**src/rtl/fetch_pkg.sv**
```systemverilog
`default_nettype none
// ============================================================================
//  Module      : fetch_pkg
//  Description : Shared types and constants for the instruction fetch block:
//                fetch FSM state encoding, opcode field position and the
//                RISC core opcode values.
//  Revision    : 1.0 - initial release
// ============================================================================
package fetch_pkg;

    // Fetch FSM states
    typedef enum logic [1:0] {
        IDLE   = 2'd0,
        FETCH  = 2'd1,
        VALID  = 2'd2,
        HALTED = 2'd3
    } fetch_state_e;

    // Opcode field location inside an instruction word
    localparam int OP_MSB = 15;
    localparam int OP_LSB = 13;

    // Opcode values
    localparam logic [2:0] OP_ADD  = 3'b000;
    localparam logic [2:0] OP_SUB  = 3'b001;
    localparam logic [2:0] OP_AND  = 3'b010;
    localparam logic [2:0] OP_OR   = 3'b011;
    localparam logic [2:0] OP_NOT  = 3'b100;
    localparam logic [2:0] OP_LDI  = 3'b101;
    localparam logic [2:0] OP_HALT = 3'b111;

endpackage
`default_nettype wire

```
**src/rtl/fetch_controller_if.sv**
```systemverilog
`default_nettype none
// ============================================================================
//  Module      : fetch_controller_if
//  Description : Bus between the fetch controller, the instruction memory and
//                the execute FSM.
//                  instr_addr / instr_data : combinational memory read port
//                  ir / ir_pc / ir_valid / ir_ready : instruction handshake
//                  br_valid / br_target : branch redirect from execute
//                master = fetch controller, slave = memory/execute side.
//  Revision    : 1.0 - initial release
// ============================================================================
interface fetch_controller_if #(
    parameter int ADDR_W = 8,
    parameter int DATA_W = 16
);
    logic [ADDR_W-1:0] instr_addr;
    logic [DATA_W-1:0] instr_data;
    logic [DATA_W-1:0] ir;
    logic [ADDR_W-1:0] ir_pc;
    logic              ir_valid;
    logic              ir_ready;
    logic              br_valid;
    logic [ADDR_W-1:0] br_target;

    modport master (
        output instr_addr, ir, ir_pc, ir_valid,
        input  instr_data, ir_ready, br_valid, br_target
    );

    modport slave (
        input  instr_addr, ir, ir_pc, ir_valid,
        output instr_data, ir_ready, br_valid, br_target
    );
endinterface
`default_nettype wire

```
**src/rtl/pc_counter.sv**
```systemverilog
`default_nettype none
// ============================================================================
//  Module      : pc_counter
//  Description : Program counter. Loadable, wrapping ADDR_W-bit register.
//                Load has priority over increment; increment wraps modulo
//                2^ADDR_W with no carry out.
//  Ports       : clk, rst      - clock, synchronous active-high reset
//                load_i        - load load_val_i this cycle
//                load_val_i    - value to load
//                inc_i         - increment this cycle
//                pc_o          - current program counter
//  Revision    : 1.0 - initial release
// ============================================================================
module pc_counter #(
    parameter int                ADDR_W    = 8,
    parameter logic [ADDR_W-1:0] RESET_VAL = '0
) (
    input  wire logic              clk,
    input  wire logic              rst,
    input  wire logic              load_i,
    input  wire logic [ADDR_W-1:0] load_val_i,
    input  wire logic              inc_i,
    output logic      [ADDR_W-1:0] pc_o
);

    logic [ADDR_W-1:0] pc_q;
    logic [ADDR_W-1:0] pc_d;

    always_comb begin
        pc_d = pc_q;
        if (load_i) begin
            pc_d = load_val_i;
        end else if (inc_i) begin
            pc_d = pc_q + 1'b1;
        end
    end

    always_ff @(posedge clk) begin
        if (rst) begin
            pc_q <= RESET_VAL;
        end else begin
            pc_q <= pc_d;
        end
    end

    assign pc_o = pc_q;

endmodule
`default_nettype wire

```
**src/rtl/fetch_controller.sv**
```systemverilog
`default_nettype none
// ============================================================================
//  Module      : fetch_controller
//  Description : Instruction fetch sequencer. Drives the combinational
//                instruction memory from the PC, registers the returned word
//                into the instruction register, presents it to execute via a
//                valid/ready handshake, accepts branch redirects and stops
//                after a HALT instruction is consumed.
//  Ports       : clk, rst  - clock, synchronous active-high reset
//                start     - begin fetching from RESET_PC (IDLE/HALTED only)
//                halted    - HALT consumed, fetch stopped
//                busy      - FSM in FETCH or VALID
//                bus       - memory port, instruction handshake, redirect
//  Revision    : 1.0 - initial release
// ============================================================================
module fetch_controller
    import fetch_pkg::*;
#(
    parameter int                ADDR_W   = 8,
    parameter int                DATA_W   = 16,
    parameter logic [ADDR_W-1:0] RESET_PC = 8'h00,
    parameter logic [2:0]        HALT_OP  = 3'b111
) (
    input  wire logic           clk,
    input  wire logic           rst,
    input  wire logic           start,
    output logic                halted,
    output logic                busy,
    fetch_controller_if.master  bus
);

    fetch_state_e      state_q, state_d;
    logic [DATA_W-1:0] ir_q, ir_d;
    logic [ADDR_W-1:0] ir_pc_q, ir_pc_d;
    logic [ADDR_W-1:0] pc;
    logic              pc_load;
    logic [ADDR_W-1:0] pc_load_val;
    logic              pc_inc;
    logic              ir_is_halt;

    pc_counter #(
        .ADDR_W    (ADDR_W),
        .RESET_VAL (RESET_PC)
    ) u_pc (
        .clk        (clk),
        .rst        (rst),
        .load_i     (pc_load),
        .load_val_i (pc_load_val),
        .inc_i      (pc_inc),
        .pc_o       (pc)
    );

    assign ir_is_halt = (ir_q[OP_MSB:OP_LSB] == HALT_OP);

    always_comb begin
        state_d     = state_q;
        ir_d        = ir_q;
        ir_pc_d     = ir_pc_q;
        pc_load     = 1'b0;
        pc_load_val = RESET_PC;
        pc_inc      = 1'b0;

        case (state_q)
            IDLE, HALTED: begin
                if (start) begin
                    pc_load = 1'b1;
                    state_d = FETCH;
                end
            end
            FETCH: begin
                if (bus.br_valid) begin
                    pc_load     = 1'b1;
                    pc_load_val = bus.br_target;
                end else begin
                    ir_d    = bus.instr_data;
                    ir_pc_d = pc;
                    pc_inc  = 1'b1;
                    state_d = VALID;
                end
            end
            VALID: begin
                // Redirect wins over a same-cycle consume: the current word
                // is still taken by execute, but the word at pc is dropped.
                if (bus.br_valid) begin
                    pc_load     = 1'b1;
                    pc_load_val = bus.br_target;
                    state_d     = FETCH;
                end else if (bus.ir_ready) begin
                    if (ir_is_halt) begin
                        state_d = HALTED;
                    end else begin
                        ir_d    = bus.instr_data;
                        ir_pc_d = pc;
                        pc_inc  = 1'b1;
                    end
                end
            end
            default: state_d = IDLE;
        endcase
    end

    always_ff @(posedge clk) begin
        if (rst) begin
            state_q <= IDLE;
            ir_q    <= '0;
            ir_pc_q <= '0;
        end else begin
            state_q <= state_d;
            ir_q    <= ir_d;
            ir_pc_q <= ir_pc_d;
        end
    end

    assign bus.instr_addr = pc;
    assign bus.ir         = ir_q;
    assign bus.ir_pc      = ir_pc_q;
    assign bus.ir_valid   = (state_q == VALID);
    assign halted         = (state_q == HALTED);
    assign busy           = (state_q == FETCH) || (state_q == VALID);

endmodule
`default_nettype wire
```
**src/flat_wrapper.sv**
```systemverilog
// flat-port wrapper written by rule: the top's interface ports become plain ports
module fetch_controller_flat import fetch_pkg::*;
#(
    parameter int                ADDR_W   = 8,
    parameter int                DATA_W   = 16,
    parameter logic [ADDR_W-1:0] RESET_PC = 8'h00,
    parameter logic [2:0]        HALT_OP  = 3'b111
)
  (clk, rst, start, halted, busy, bus_instr_addr, bus_ir, bus_ir_pc, bus_ir_valid, bus_instr_data, bus_ir_ready, bus_br_valid, bus_br_target);
  fetch_controller_if #(.ADDR_W(ADDR_W), .DATA_W(DATA_W)) bus_i ();
  input  wire logic clk;
  input  wire logic rst;
  input  wire logic start;
  output logic halted;
  output logic busy;
  output wire logic [$bits(bus_i.instr_addr)-1:0] bus_instr_addr;
  output wire logic [$bits(bus_i.ir)-1:0] bus_ir;
  output wire logic [$bits(bus_i.ir_pc)-1:0] bus_ir_pc;
  output wire logic [$bits(bus_i.ir_valid)-1:0] bus_ir_valid;
  input wire logic [$bits(bus_i.instr_data)-1:0] bus_instr_data;
  input wire logic [$bits(bus_i.ir_ready)-1:0] bus_ir_ready;
  input wire logic [$bits(bus_i.br_valid)-1:0] bus_br_valid;
  input wire logic [$bits(bus_i.br_target)-1:0] bus_br_target;
  assign bus_instr_addr = bus_i.instr_addr;
  assign bus_ir = bus_i.ir;
  assign bus_ir_pc = bus_i.ir_pc;
  assign bus_ir_valid = bus_i.ir_valid;
  assign bus_i.instr_data = bus_instr_data;
  assign bus_i.ir_ready = bus_ir_ready;
  assign bus_i.br_valid = bus_br_valid;
  assign bus_i.br_target = bus_br_target;
  fetch_controller #(.ADDR_W(ADDR_W), .DATA_W(DATA_W), .RESET_PC(RESET_PC), .HALT_OP(HALT_OP)) u_core (.clk(clk), .rst(rst), .start(start), .halted(halted), .busy(busy), .bus(bus_i));
endmodule
```
**config.mk**
```make
export PLATFORM = ihp-sg13g2
export DESIGN_NAME = fetch_controller_flat
export DESIGN_NICKNAME = d
export VERILOG_FILES = /design/src/rtl/fetch_pkg.sv /design/src/rtl/fetch_controller_if.sv /design/src/rtl/pc_counter.sv /design/src/rtl/fetch_controller.sv /design/src/flat_wrapper.sv
export SDC_FILE = /design/constraint.sdc
export NUM_CORES = 1
export LEC_CHECK = 0
export BUFFER_PORTS_ARGS = -buffer_cell sg13g2_buf_2
export CAP_MARGIN = 20
export CORE_ASPECT_RATIO = 0.75
export CORE_MARGIN = 24
export CORE_UTILIZATION = 50
export DETAILED_ROUTE_END_ITERATION = 8
export PLACE_DENSITY = 0.84
export SLEW_MARGIN = 40
export SYNTH_ARGS = -nofsm -noshare
export SYNTH_HDL_FRONTEND = slang
export SYNTH_SLANG_ARGS = --single-unit
export TNS_END_PERCENT = 1
```
**constraint.sdc**
```tcl
create_clock -name clk -period 1.5 [get_ports clk]
set_input_delay 0.075 -clock clk [delete_from_list [all_inputs] [get_ports clk]]
set_output_delay 0.075 -clock clk [all_outputs]
set_load 0.005 [all_outputs]
```
# After elaboration in Yosys (flattened, before gate mapping)
# Index checks and enable logic that the tools add are counted.
[classes] addsub=1 multipliers=0 n_div=0 magnitude_cmp=0 n_eq_ne=11 shift=0 n_mux=28 bitwise=0 reduce_logical=8
[op_table] cell="16-bit two-way mux" count=4
[op_table] cell="8-bit two-way mux" count=8
[op_table] cell="16-bit one-hot mux with 2 select lines" count=1
[op_table] cell="8-bit one-hot mux with 2 select lines" count=1
[op_table] cell="2-bit two-way mux" count=5
[op_table] cell="8-bit by 1-bit adder with 8-bit output, second input constant" count=1
[op_table] cell="2-bit != test, second input constant" count=4
[op_table] cell="1-bit two-way mux" count=6
[op_table] cell="3-bit by 1-bit != test with 1-bit output, second input constant" count=2
[op_table] cell="2-bit one-hot mux with 3 select lines" count=1
[op_table] cell="5-bit AND reduction" count=1
[op_table] cell="2-bit equality test, second input constant" count=2
[op_table] cell="1-bit one-hot mux with 2 select lines" count=2
[op_table] cell="4-bit AND reduction" count=1
[op_table] cell="2-bit nonzero test" count=2
[op_table] cell="2-bit OR reduction" count=2
[op_table] cell="3-bit equality test, second input constant" count=1
[op_table] cell="2-bit by 1-bit equality test with 1-bit output, second input constant" count=1
[op_table] cell="2-bit zero test" count=1
[op_table] cell="2-bit by 1-bit != test with 1-bit output, second input constant" count=1
[op_table] cell="1-bit logical OR" count=1
[totals] register_bits=34 latchBits=0 ram_bits=0 mem_bits_ro=0 out_inout_bits=35 word_cells=52 n_memories=0

# Depth between registers and ports, before layout
# Gate-level depths: netlist (run 1).
[depth] depth_word=7 depth_mapped=7

# Modules after synthesis
# From an unflattened synthesis (run 1), not the netlist that was laid out.
[unflattened] hier_cells=191 hier_area_um2=3460.1
[by_module_without_submodules] mod="fetch_controller" instances=1 cells_per_inst=136 area_per_inst_um2=2630.9 seq_area_each_um2=1273.7
[by_module_without_submodules] mod="pc_counter" instances=1 cells_per_inst=55 area_per_inst_um2=829.2 seq_area_each_um2=391.9

# Worst setup path after synthesis (run 1)
# No wires, ideal clock.
[synth_path] path_kind="flip-flop to flip-flop" from="register u_core.state_q[0]" to="register u_core.u_pc.pc_q[1] (netlist: u_core.u_pc.pc_o[1])" arrival_ns=0.921 t_required_ns=1.362 path_slack_ns=0.441 stages_incl_launch_ff=8 n_path_buf=1 period_less_slack_ns=1.059 cell_sequence="dfrbpq_1 > xnor2_1 > inv_2 > and2_1 > buf_8 > nand2_2 > a21o_1 > a221oi_1"
[synth_via] elab_chain_len=4
[synth_rtl] item="start, declared" line="fetch_controller.sv:32" text="fetch_state_e state_q, state_d;"
[synth_rtl] item="start signal, assigned" line="fetch_controller.sv:108" text="state_q <= state_d;"
[synth_rtl] item="2-bit equality test (tied with other cells)" line="fetch_controller.sv:63" text="case (state_q)"
[synth_rtl] item="2-bit OR reduction (on tied branches)"
[synth_rtl] item="1-bit one-hot mux with 2 select lines / 8-bit two-way mux (equally long branches)"
[synth_rtl] item="8-bit two-way mux / 2-bit nonzero test (equally long branches)"
[synth_rtl] item="end signal, assigned" line="pc_counter.sv:42" text="pc_q <= pc_d;"
[synth_rtl] item="end, declared" line="pc_counter.sv:26" text="logic [ADDR_W-1:0] pc_q;"
# Several ways; a longest one is shown, not always the timed one.
# A chain may end at the register's enable or synchronous reset.

# Final worst setup path (run 1)
[layout_path] from="register u_core.state_q[0]" to="register u_core.u_pc.pc_q[5] (netlist: u_core.u_pc.pc_o[5])"
# The elaborated chain is that of the path after synthesis.

==> impl_metrics.py, run 1 <==
metrics = {
    "logic_synthesis": {
        "synth-seq-cells": 34,
        "syn-instance-count": 196,
        "ys_warn_count": 1,
        "yosysSeqAreaShare_pct": 53.2,
        "syn_area_mm2": 0.00313,
        "syn_area_per_cell_um2": 16.0,
        "synth_top_cell_area_share_pct": 53.2,
        "synth_area_leader_cell": "dfrbpq_1",
        "synthTopCellsByArea": "dfrbpq_1 53%, nand2_1 13%, a21oi_1 9.0%",
        "synthDistinctLibCells": 24,
    },
    "clock_tree": {
        "clk_latency_ns": 0.22,
        "cts_resized": 0,
        "root_buffer": "buf_4",
        "postCtsHoldBufs": 0,
        "post-cts-setup-buffers": 0,
        "numCtsBuffers": 9,
        "clock-sinks": 34,
        "tritoncts": "done",
        "clk_pin_slew_ns": 0.04,
        "htreeDepth": 3,
        "clock_path_buffers": 2,
    },
    "floorplanning": {
        "dieHeight_um": 117,
        "die_w_um": 139,
        "dieArea_mm2": 0.0162,
        "row_count": 17,
        "num_io_pins": 64,
        "initial_core_util_pct": 53.5,
        "coreArea_mm2": 0.00586,
        "tap_cells": 0,
    },
    "final_layout": {
        "fin_nets": 334,
        "diodes": 0,
        "fin_util_pct": 69.5,
        "drive_above_1_share_pct": 26.5,
        "stdcell_count": 309,
        "area_delta_synth_final_pct": 30.1,
        "final_cell_mix": "65 x buf_2, 55 x nand2_1, 34 x dfrbpq_1, 34 x tiehi, 31 x a21oi_1",
        "final_common_cell": "buf_2",
        "fillers": 301,
    },
    "setup_path": {
        "reg2reg_from": "u_core.state_q[0]",
        "timing.critical_path.to": "u_core.u_pc.pc_o[5]",
        "crit_required_ns": 1.58,
        "path_class": "register to register",
        "critPathLaunch": "u_core.state_q[0]",
        "crit_path_max_fanout": 8,
        "worstSetupPathDepth": 7,
        "path_cells": "xnor2_1 -> inv_2 -> and2_1 -> buf_2 -> a21oi_2 -> o21ai_1 -> a221oi_1",
        "crit_path_end_kind": "register",
        "cp_num_buf_inv": 2,
        "critPathTopFamily": "compound AO/OA/AOI/OAI gates",
        "r2r_cells": 7,
        "critPathLaunchType": "register",
        "reg2reg_to": "u_core.u_pc.pc_o[5]",
        "r2r_slack_ns": 0.17,
        "cpMaxStageDelayCell": "dfrbpq_1",
        "cp_data_arrival_time_ns": 1.41,
        "crit_path_max_incr_delay_ns": 0.26,
    },
    "global_routing": {
        "globalRoute.totalOverflow": 0,
        "grt_pass1_wl_um": 10700,
        "antenna_found_initial": 0,
        "grt_usage_pct": 6.03,
        "grt_pass1_vias": 1679,
        "grt_max_degree": 9,
    },
    "routing": {
        "vias": 1621,
        "post_drt_wl_per_cell_um": 23.2,
        "routed_wl_um": 7160,
        "detail_route.first_pass.iterations": 4,
        "drtIter0Drc": 73,
        "drc": 0,
        "ant_nets": 0,
        "vias_per_cell": 5.25,
    },
    "worst_hold_path": {
        "hold_class": "primary input to register",
    },
    "power": {
        "p_leak_uw": 0.129,
        "ir_drop_uv": 7570,
        "total_power_uw": 1950,
        "p_per_area_mw_per_mm2": 478,
    },
    "timing": {
        "finClkSkew_ns": 0.00622,
        "drv_fanout": 0,
        "fin_crit_sh_pct": 88.5,
        "min_period_ns": 1.33,
        "worstMarginPinSlew_ns": 0.260,
        "timing.final.ws_setup_ns": 0.172,
        "maxSlewViolCount": 0,
        "fin_tns_setup_ns": 0,
        "rsz0062_at_grt": "false",
        "fmax_ghz": 0.753,
        "setup_viol": 0,
        "hold_violations": 0,
        "max_slew_margin_pct": 89.6,
    },
    "job": {
        "max_cap_violations": 0,
    },
    "placed_design": {
        "place_congestion": 0.543,
        "pre_cts_slack_ns": 0.194,
        "dp_hpwl_um": 5870,
        "portBuffers": 63,
        "post-place-cells": 294,
    },
    "status": {
        "status": "complete, no violations",
    },
}
[cell families after synthesis]
kind of cell | synth area share, %
flops | 53.2
mux | 0.637
xor+xnor | 0.463
other cells | 0.232
compound gates | 18.9
buf+inv | 7.01
simple gates | 19.6
[layer usage]
layer	vias to the layer above	track usage, %	wire, µm
Metal5	-	0	6
Metal4	2	0.280	137
Metal3	26	10.6	3450
Metal2	717	13.5	3570
Metal1	876	-	-
[how the worst min path moves through the flow]
stage,startpoint,endpoint,slack [ns],cells past startpoint
after global placement,rst,u_core.u_pc.pc_o[5],0.24,2
after CTS,rst,u_core.u_pc.pc_o[5],0.007,2
after detailed placement,rst,u_core.u_pc.pc_o[5],0.25,2
after global routing,bus_instr_data[6],u_core.bus.ir[6],0.0003,3
final,rst,u_core.u_pc.pc_o[5],0.02,2
after floorplan,bus_instr_data[0],u_core.bus.ir[0],0.19,2
[worst register-to-register path: cells and delay by family (launching register included)]
family	cells	stage delay (ns)
xor gates and xnor gates	1	0.26
buffers and inverters	2	0.23
AOI/OAI and AO/OA	3	0.30
and+or+nand+nor	1	0.12
DFF	1	0.26
[area by class of cell]
type	instances	area (µm²)	share of cell area [%]
clock buffer	9	131	3.21
clock inverter	6	32.7	0.801
inverter	12	67.1	1.65
multi-input combinational	137	1240	30.5
sequential	34	1670	40.9
tie	34	247	6.06
timing repair buffer	77	691	17.0
[report_power, final]
| part | internal, µW | total, µW | switching [µW] |
|---|---|---|---|
| Sequential | 1270 | 1300 | 22.1 |
| Clock | 231 | 451 | 220 |
| Combinational | 86.0 | 199 | 113 |
[flip-flops by register name (all words and copies together) (netlist names)]
register	cells
u_core.bus.ir	16
u_core.bus.ir_pc	8
u_core.u_pc.pc_o	8
u_core.state_q	2
[cells in the mapped netlist]
cell,instances
buf_8,3
or2_1,2
mux2_2,1
a221oi_1,9
xnor2_1,1
and2_1,3
buf_4,2
inv_2,1
buf_1,6
nand2b_1,4
tiehi,1
nand3_1,3
nand4_1,2
a21o_1,6
a21oi_2,1
buf_2,1
nor2_1,5
a21oi_1,31
inv_1,11
o21ai_1,10
nand2_1,55
and4_1,1
nand2_2,3
dfrbpq_1,34
[through the flow]
stage / cell area [µm²] / hold WS [ns]
2_1_floorplan: 3370 / 0.185
3_3_place_gp: 3910 / 0.243
3_5_place_dp: 3910 / 0.247
4_1_cts: 4080 / 0.00745
5_1_grt: 4080 / 0.000270
6_report: 4080 / 0.0154
Power figures use the tool's default switching activity.
==> run 2: changes to the inputs <==
--- a/config.mk
+++ b/config.mk
@@ -5,6 +5,7 @@
 export SDC_FILE = /design/constraint.sdc
 export NUM_CORES = 1
 export LEC_CHECK = 0
+export ABC_AREA = 1
 export BUFFER_PORTS_ARGS = -buffer_cell sg13g2_buf_2
 export CAP_MARGIN = 20
 export CORE_ASPECT_RATIO = 0.75
==> run 2 against run 1 <==
Net effect:
- final cell count is 5.5% higher
- die area rose by 0.61%
- maximum frequency about the same
- hold slack hardly changed
- critical endpoint is now u_core.bus.ir[6]
- non-clock buffer count increased by 8
- synthesized cell count grew 3.6%
- via count is 0.62% lower
- setup slack improved by 0.00081 ns
- largest cell class unchanged
- combinational power increased to 4.4 times the previous value
- utilization up 2.1 points
- sequential share of layout area is 1.4 points lower
- global-route usage barely moved
==> impl_metrics.py, run 2 <==
metrics = {
    "clock_tree": {
        "post-cts-setup-buffers": 0,
        "root_buffer": "buf_4",
        "tritoncts": "done",
        "clock_path_buffers": 2,
        "numCtsBuffers": 9,
        "htreeDepth": 3,
        "clk_pin_slew_ns": 0.04,
        "clock-sinks": 34,
        "clk_latency_ns": 0.22,
    },
    "power": {
        "p_leak_uw": 0.125,
        "total_power_uw": 3020,
        "p_per_area_mw_per_mm2": 715,
        "ir_drop_uv": 13200,
    },
    "floorplanning": {
        "initial_core_util_pct": 53.7,
        "tap_cells": 0,
        "die_w_um": 140,
        "dieHeight_um": 117,
        "coreArea_mm2": 0.00589,
        "row_count": 17,
        "num_io_pins": 64,
        "dieArea_mm2": 0.0163,
    },
    "global_routing": {
        "use_metal4_pct": 0,
        "grt_pass1_vias": 1630,
        "globalRoute.totalOverflow": 0,
        "busiest_layer": "Metal2",
        "grtUsagemetal2_pct": 16.1,
        "antenna_found_initial": 0,
        "grt_pass1_wl_um": 10600,
        "metal3_usage_pct": 8.85,
        "grt_max_degree": 9,
        "grt_usage_pct": 6.03,
    },
    "timing": {
        "fin_tns_setup_ns": 0,
        "max_slew_margin_pct": 86.6,
        "min_period_ns": 1.33,
        "finClkSkew_ns": 0.00309,
        "hold_violations": 0,
        "worstMarginPinSlew_ns": 0.335,
        "maxSlewViolCount": 0,
        "fmax_ghz": 0.754,
        "rsz0062_at_grt": "false",
        "fin_crit_sh_pct": 88.5,
        "holdWs_ns": 0.0151,
        "drv_fanout": 0,
        "setup_viol": 0,
    },
    "final_layout": {
        "final_cell_mix": "65 x buf_2, 34 x inv_1, 34 x o21ai_1, 34 x dfrbpq_1, 34 x tiehi",
        "drive_above_1_share_pct": 25.5,
        "final_common_cell": "buf_2",
        "area_delta_synth_final_pct": 33.4,
        "largest_reg_flops": 16,
        "fin_nets": 351,
        "diodes": 0,
        "fin_util_pct": 71.6,
    },
    "setup_path": {
        "crit_required_ns": 1.59,
        "path_class": "register to register",
        "critPathLaunch": "u_core.state_q[1]",
        "reg2reg_to": "u_core.bus.ir[6]",
        "critPathLaunchType": "register",
        "r2r_slack_ns": 0.17,
        "crit_path_end_kind": "register",
        "r2r_cells": 10,
        "cp_data_arrival_time_ns": 1.42,
        "crit_path_max_fanout": 7,
        "reg2reg_from": "u_core.state_q[1]",
    },
    "logic_synthesis": {
        "synth_area_leader_cell": "dfrbpq_1",
        "synth_simple_gate_area_share_pct": 15.4,
        "synthTopCellsByArea": "dfrbpq_1 53%, o21ai_1 9.7%, a21oi_1 8.9%",
        "synth_top_cell_area_share_pct": 52.6,
        "muxShareOfSynthArea_pct": 0,
        "synth_common_cells": "34 x dfrbpq_1, 34 x o21ai_1, 31 x a21oi_1, 28 x inv_1, 16 x nand2_1",
        "synthDistinctLibCells": 25,
        "ys_warn_count": 1,
        "yosys.area_share.xor_xnor_pct": 0.917,
        "ys.flop_type": "dfrbpq_1",
        "synth-compound-area-share_pct": 20.4,
        "yosysSeqAreaShare_pct": 52.6,
        "synth_comb_area_leader": "compound AO/OA/AOI/OAI gates",
        "synth-seq-cells": 34,
        "syn_area_mm2": 0.00316,
        "syn-instance-count": 203,
        "syn_area_per_cell_um2": 15.6,
    },
    "routing": {
        "ant_nets": 0,
        "drtIter0Drc": 106,
        "vias": 1611,
        "detail_route.first_pass.iterations": 4,
        "drc": 0,
        "routed_wl_um": 7100,
        "vias_per_cell": 4.94,
        "post_drt_wl_per_cell_um": 21.8,
    },
    "worst_hold_path": {
        "hp-start": "bus_instr_data[13]",
        "whs_endpoint": "u_core.bus.ir[13]",
        "hold_depth": 3,
        "hold_class": "primary input to register",
    },
    "placed_design": {
        "dp_hpwl_um": 5660,
        "place_congestion": 0.524,
        "portBuffers": 63,
    },
    "job": {
        "max_cap_violations": 0,
    },
    "status": {
        "status": "complete, no violations",
    },
}
run 2: how the worst max path moves through the flow:
stage	slack [ns]	endpoint
6_report	0.17	u_core.bus.ir[6]
5_1_grt	0.03	u_core.bus.ir[6]
4_1_cts	0.15	u_core.bus.ir[2]
3_5_place_dp	0.18	u_core.bus.ir[2]
3_3_place_gp	0.27	u_core.bus.ir_pc[1]
2_1_floorplan	0.51	u_core.u_pc.pc_o[5]
run 2: worst max-delay path, cell delays in order, from the launching register on:
cell and delay, ns:
dfrbpq_1 0.23, inv_2 0.06, nor2_2 0.07, nand2_2 0.07, nor2b_2 0.08, nand2_2 0.06, nand2_1 0.10, buf_1 0.17
buf_1 0.18, o21ai_1 0.08, a21oi_1 0.09
run 2: kinds of logic (layout without fill, tap and decap cells):
logic type                Yosys count  after routing
DFF                                34             34
other                               1             34
xor gates and xnor gates            2              2
buffers and inverters              40            130
AOI/OAI and AO/OA                  70             70
and+or+nand+nor                    56             56
run 2: repair_timing:
action,4_1_cts,5_1_grt
endpoints found under the setup margin,0,1
hold buffers,3,6
resized for setup,0,1
endpoints found under the hold margin,3,6
run 2: layer usage:
metal / share of wire (%) / up-vias / wire, µm
Metal1: - / 902 / -
Metal2: 57 / 690 / 4070
Metal3: 41 / 19 / 2940
Metal4: 1.2 / 0 / 85
Metal5: 0 / - / 0
run 2: layout make-up:
cell class	count	area, µm²
fill	310	1670
sequential	34	1670
multi-input combinational	128	1160
timing repair buffer	85	816
tie	34	247
inverter	30	167
clock buffer	9	131
clock inverter	6	32.7
run 2: through the flow:
stage	cell area [µm²]	setup slack [ns]	cells
floorplan	3400	0.512	236
global placement	3910	0.274	302
detailed placement	3910	0.175	302
CTS	4120	0.152	320
global route	4220	0.0265	326
finish	4220	0.173	326
run 2: where the power goes:
part	switching (µW)	internal [µW]
Clock	216	231
Sequential	124	1570
Combinational	492	383
==> run 3: changes to the inputs <==
--- a/config.mk
+++ b/config.mk
@@ -12,7 +12,7 @@
 export CORE_MARGIN = 24
 export CORE_UTILIZATION = 50
 export DETAILED_ROUTE_END_ITERATION = 8
-export PLACE_DENSITY = 0.84
+export PLACE_DENSITY_LB_ADDON = 0.15
 export SLEW_MARGIN = 40
 export SYNTH_ARGS = -nofsm -noshare
 export SYNTH_HDL_FRONTEND = slang
==> run 3 against run 2 <==
Net effect:
- maximum frequency increased by 1.7%
- first-iteration DRC count is 20% lower
- via count increased by 2.3%
- register-to-register slack improved by 0.02 ns
- final cell count grew 0.31%
- utilization grew 0.12 points
- sequential share of layout area shrank 0.068 points
- power grew 0.88%
==> impl_metrics.py, run 3 (synthesized netlist as in run 2, its figures left out) <==
metrics = {
    "placed_design": {
        "portBuffers": 63,
        "dp_hpwl_um": 5600,
        "place_congestion": 0.513,
        "dpl_cell_area_mm2": 0.00395,
    },
    "setup_path": {
        "crit_required_ns": 1.60,
        "cpMaxStageDelayCell": "dfrbpq_1",
        "path_class": "register to register",
        "crit_path_max_incr_delay_ns": 0.23,
        "crit_path_end_kind": "register",
        "critPathLaunch": "u_core.state_q[1]",
        "path_cells": "inv_2 -> nor2_2 -> nand2_2 -> nor2b_2 -> nand2_2 -> nand2_1 -> buf_1 -> buf_1 -> o21ai_1 -> a21oi_1",
        "critPathTopFamily": "simple AND/OR/NAND/NOR gates",
        "critPathLaunchType": "register",
        "crit_path_max_fanout": 7,
        "cp_data_arrival_time_ns": 1.40,
        "reg2reg_from": "u_core.state_q[1]",
        "cp_num_buf_inv": 3,
    },
    "final_layout": {
        "area_delta_synth_final_pct": 33.6,
        "drive_above_1_share_pct": 26.0,
        "final_common_cell": "buf_2",
        "fin_nets": 352,
        "fillers": 307,
        "final_cell_mix": "66 x buf_2, 34 x inv_1, 34 x o21ai_1, 34 x dfrbpq_1, 34 x tiehi",
        "diodes": 0,
        "largest_reg_flops": 16,
        "fin_area_mm2": 0.00423,
    },
    "clock_tree": {
        "htreeDepth": 3,
        "clk_latency_ns": 0.22,
        "clock-sinks": 34,
        "clock_path_buffers": 2,
        "numCtsBuffers": 9,
        "root_buffer": "buf_4",
        "cts_resized": 0,
        "clk_pin_slew_ns": 0.04,
        "tritoncts": "done",
    },
    "floorplanning": {
        "num_io_pins": 64,
        "tap_cells": 0,
        "coreArea_mm2": 0.00589,
        "die_w_um": 140,
        "row_count": 17,
        "initial_core_util_pct": 53.7,
        "dieHeight_um": 117,
        "dieArea_mm2": 0.0163,
    },
    "timing": {
        "drv_fanout": 0,
        "maxSlewViolCount": 0,
        "fmax_ghz": 0.766,
        "fin_crit_sh_pct": 87.0,
        "hold_violations": 0,
        "fin_tns_setup_ns": 0,
        "finClkSkew_ns": 0.00479,
        "rsz0062_at_grt": "false",
        "setup_viol": 0,
        "holdWs_ns": 0.0148,
        "max_slew_margin_pct": 89.2,
        "worstMarginPinSlew_ns": 0.272,
        "min_period_ns": 1.30,
    },
    "routing": {
        "post_drt_wl_per_cell_um": 20.8,
        "detail_route.first_pass.iterations": 4,
        "drtIter0Drc": 85,
        "routed_wl_um": 6800,
        "drc": 0,
        "vias": 1648,
        "vias_per_cell": 5.04,
        "ant_nets": 0,
    },
    "status": {
        "status": "complete, no violations",
    },
    "global_routing": {
        "grt_pass1_wl_um": 10100,
        "globalRoute.totalOverflow": 0,
        "grt_usage_pct": 5.67,
        "grt_max_degree": 9,
        "antenna_found_initial": 0,
        "grt_pass1_vias": 1624,
    },
    "power": {
        "p_leak_uw": 0.125,
        "total_power_uw": 3040,
        "ir_drop_uv": 5770,
        "p_per_area_mw_per_mm2": 720,
    },
    "worst_hold_path": {
        "hp-start": "bus_instr_data[10]",
        "hold_class": "primary input to register",
    },
    "job": {
        "max_cap_violations": 0,
    },
}
run 3: cell count changes in the layout (fill, tap and decap cells not counted):
| cell | change |
|---|---|
| buf_8 | +1 |
| buf_1 | +1 |
| dlygate4sd3_1 | -2 |
| buf_2 | +1 |
run 3: where the power goes:
group          switching, µW  total, µW  internal, µW
registers                122       1690          1570
logic                    494        899           404
clock network            220        452           231
run 3: worst reg2reg max path, stage by stage (launching register included):
cell and delay, ns:
dfrbpq_1 0.23, inv_2 0.07, nor2_2 0.08, nand2_2 0.08, nor2b_2 0.08, nand2_2 0.06, nand2_1 0.12, buf_1 0.14
buf_1 0.17, o21ai_1 0.09, a21oi_1 0.07
run 3: path summary, 6_finish.rpt:
kind         cells after the start           endpoint  slack, ns
max                             10  u_core.bus.ir[12]       0.20
min                              3  u_core.bus.ir[10]       0.01
max reg2reg                     10  u_core.bus.ir[12]       0.20
min reg2reg                      2   u_core.bus.ir[9]       0.33
run 3: repair_timing:
action	4_1_cts	5_1_grt
hold endpoints to repair	1	6
hold buffers	1	6
setup buffers	0	0
run 3: layout make-up:
cell class / count / area (µm²) / share of cell area [%]
multi-input cells: 128 / 1160 / 27.5
clock inverters: 6 / 32.7 / 0.773
repair buffers: 86 / 824 / 19.5
flip-flops and latches: 34 / 1670 / 39.4
inverters: 30 / 167 / 3.95
tie cells: 34 / 247 / 5.84
clock buffers: 9 / 131 / 3.09
run 3: layer usage:
metal / vias up / global-route usage [%] / routed length, µm
Metal1: 898 / - / -
Metal2: 701 / 13.7 / 3580
Metal3: 47 / 9.26 / 2990
Metal4: 2 / 0.223 / 223
Metal5: - / 0 / 10
run 3: per-stage QoR:
step / cells / worst slack [ns] / utilization, %
after floorplan: 236 / 0.512 / -
after global placement: 305 / 0.254 / 67.0
after detailed placement: 305 / 0.219 / 67.0
after CTS: 321 / 0.203 / 70.1
after global routing: 327 / 0.0879 / 71.8
final: 327 / 0.195 / 71.8
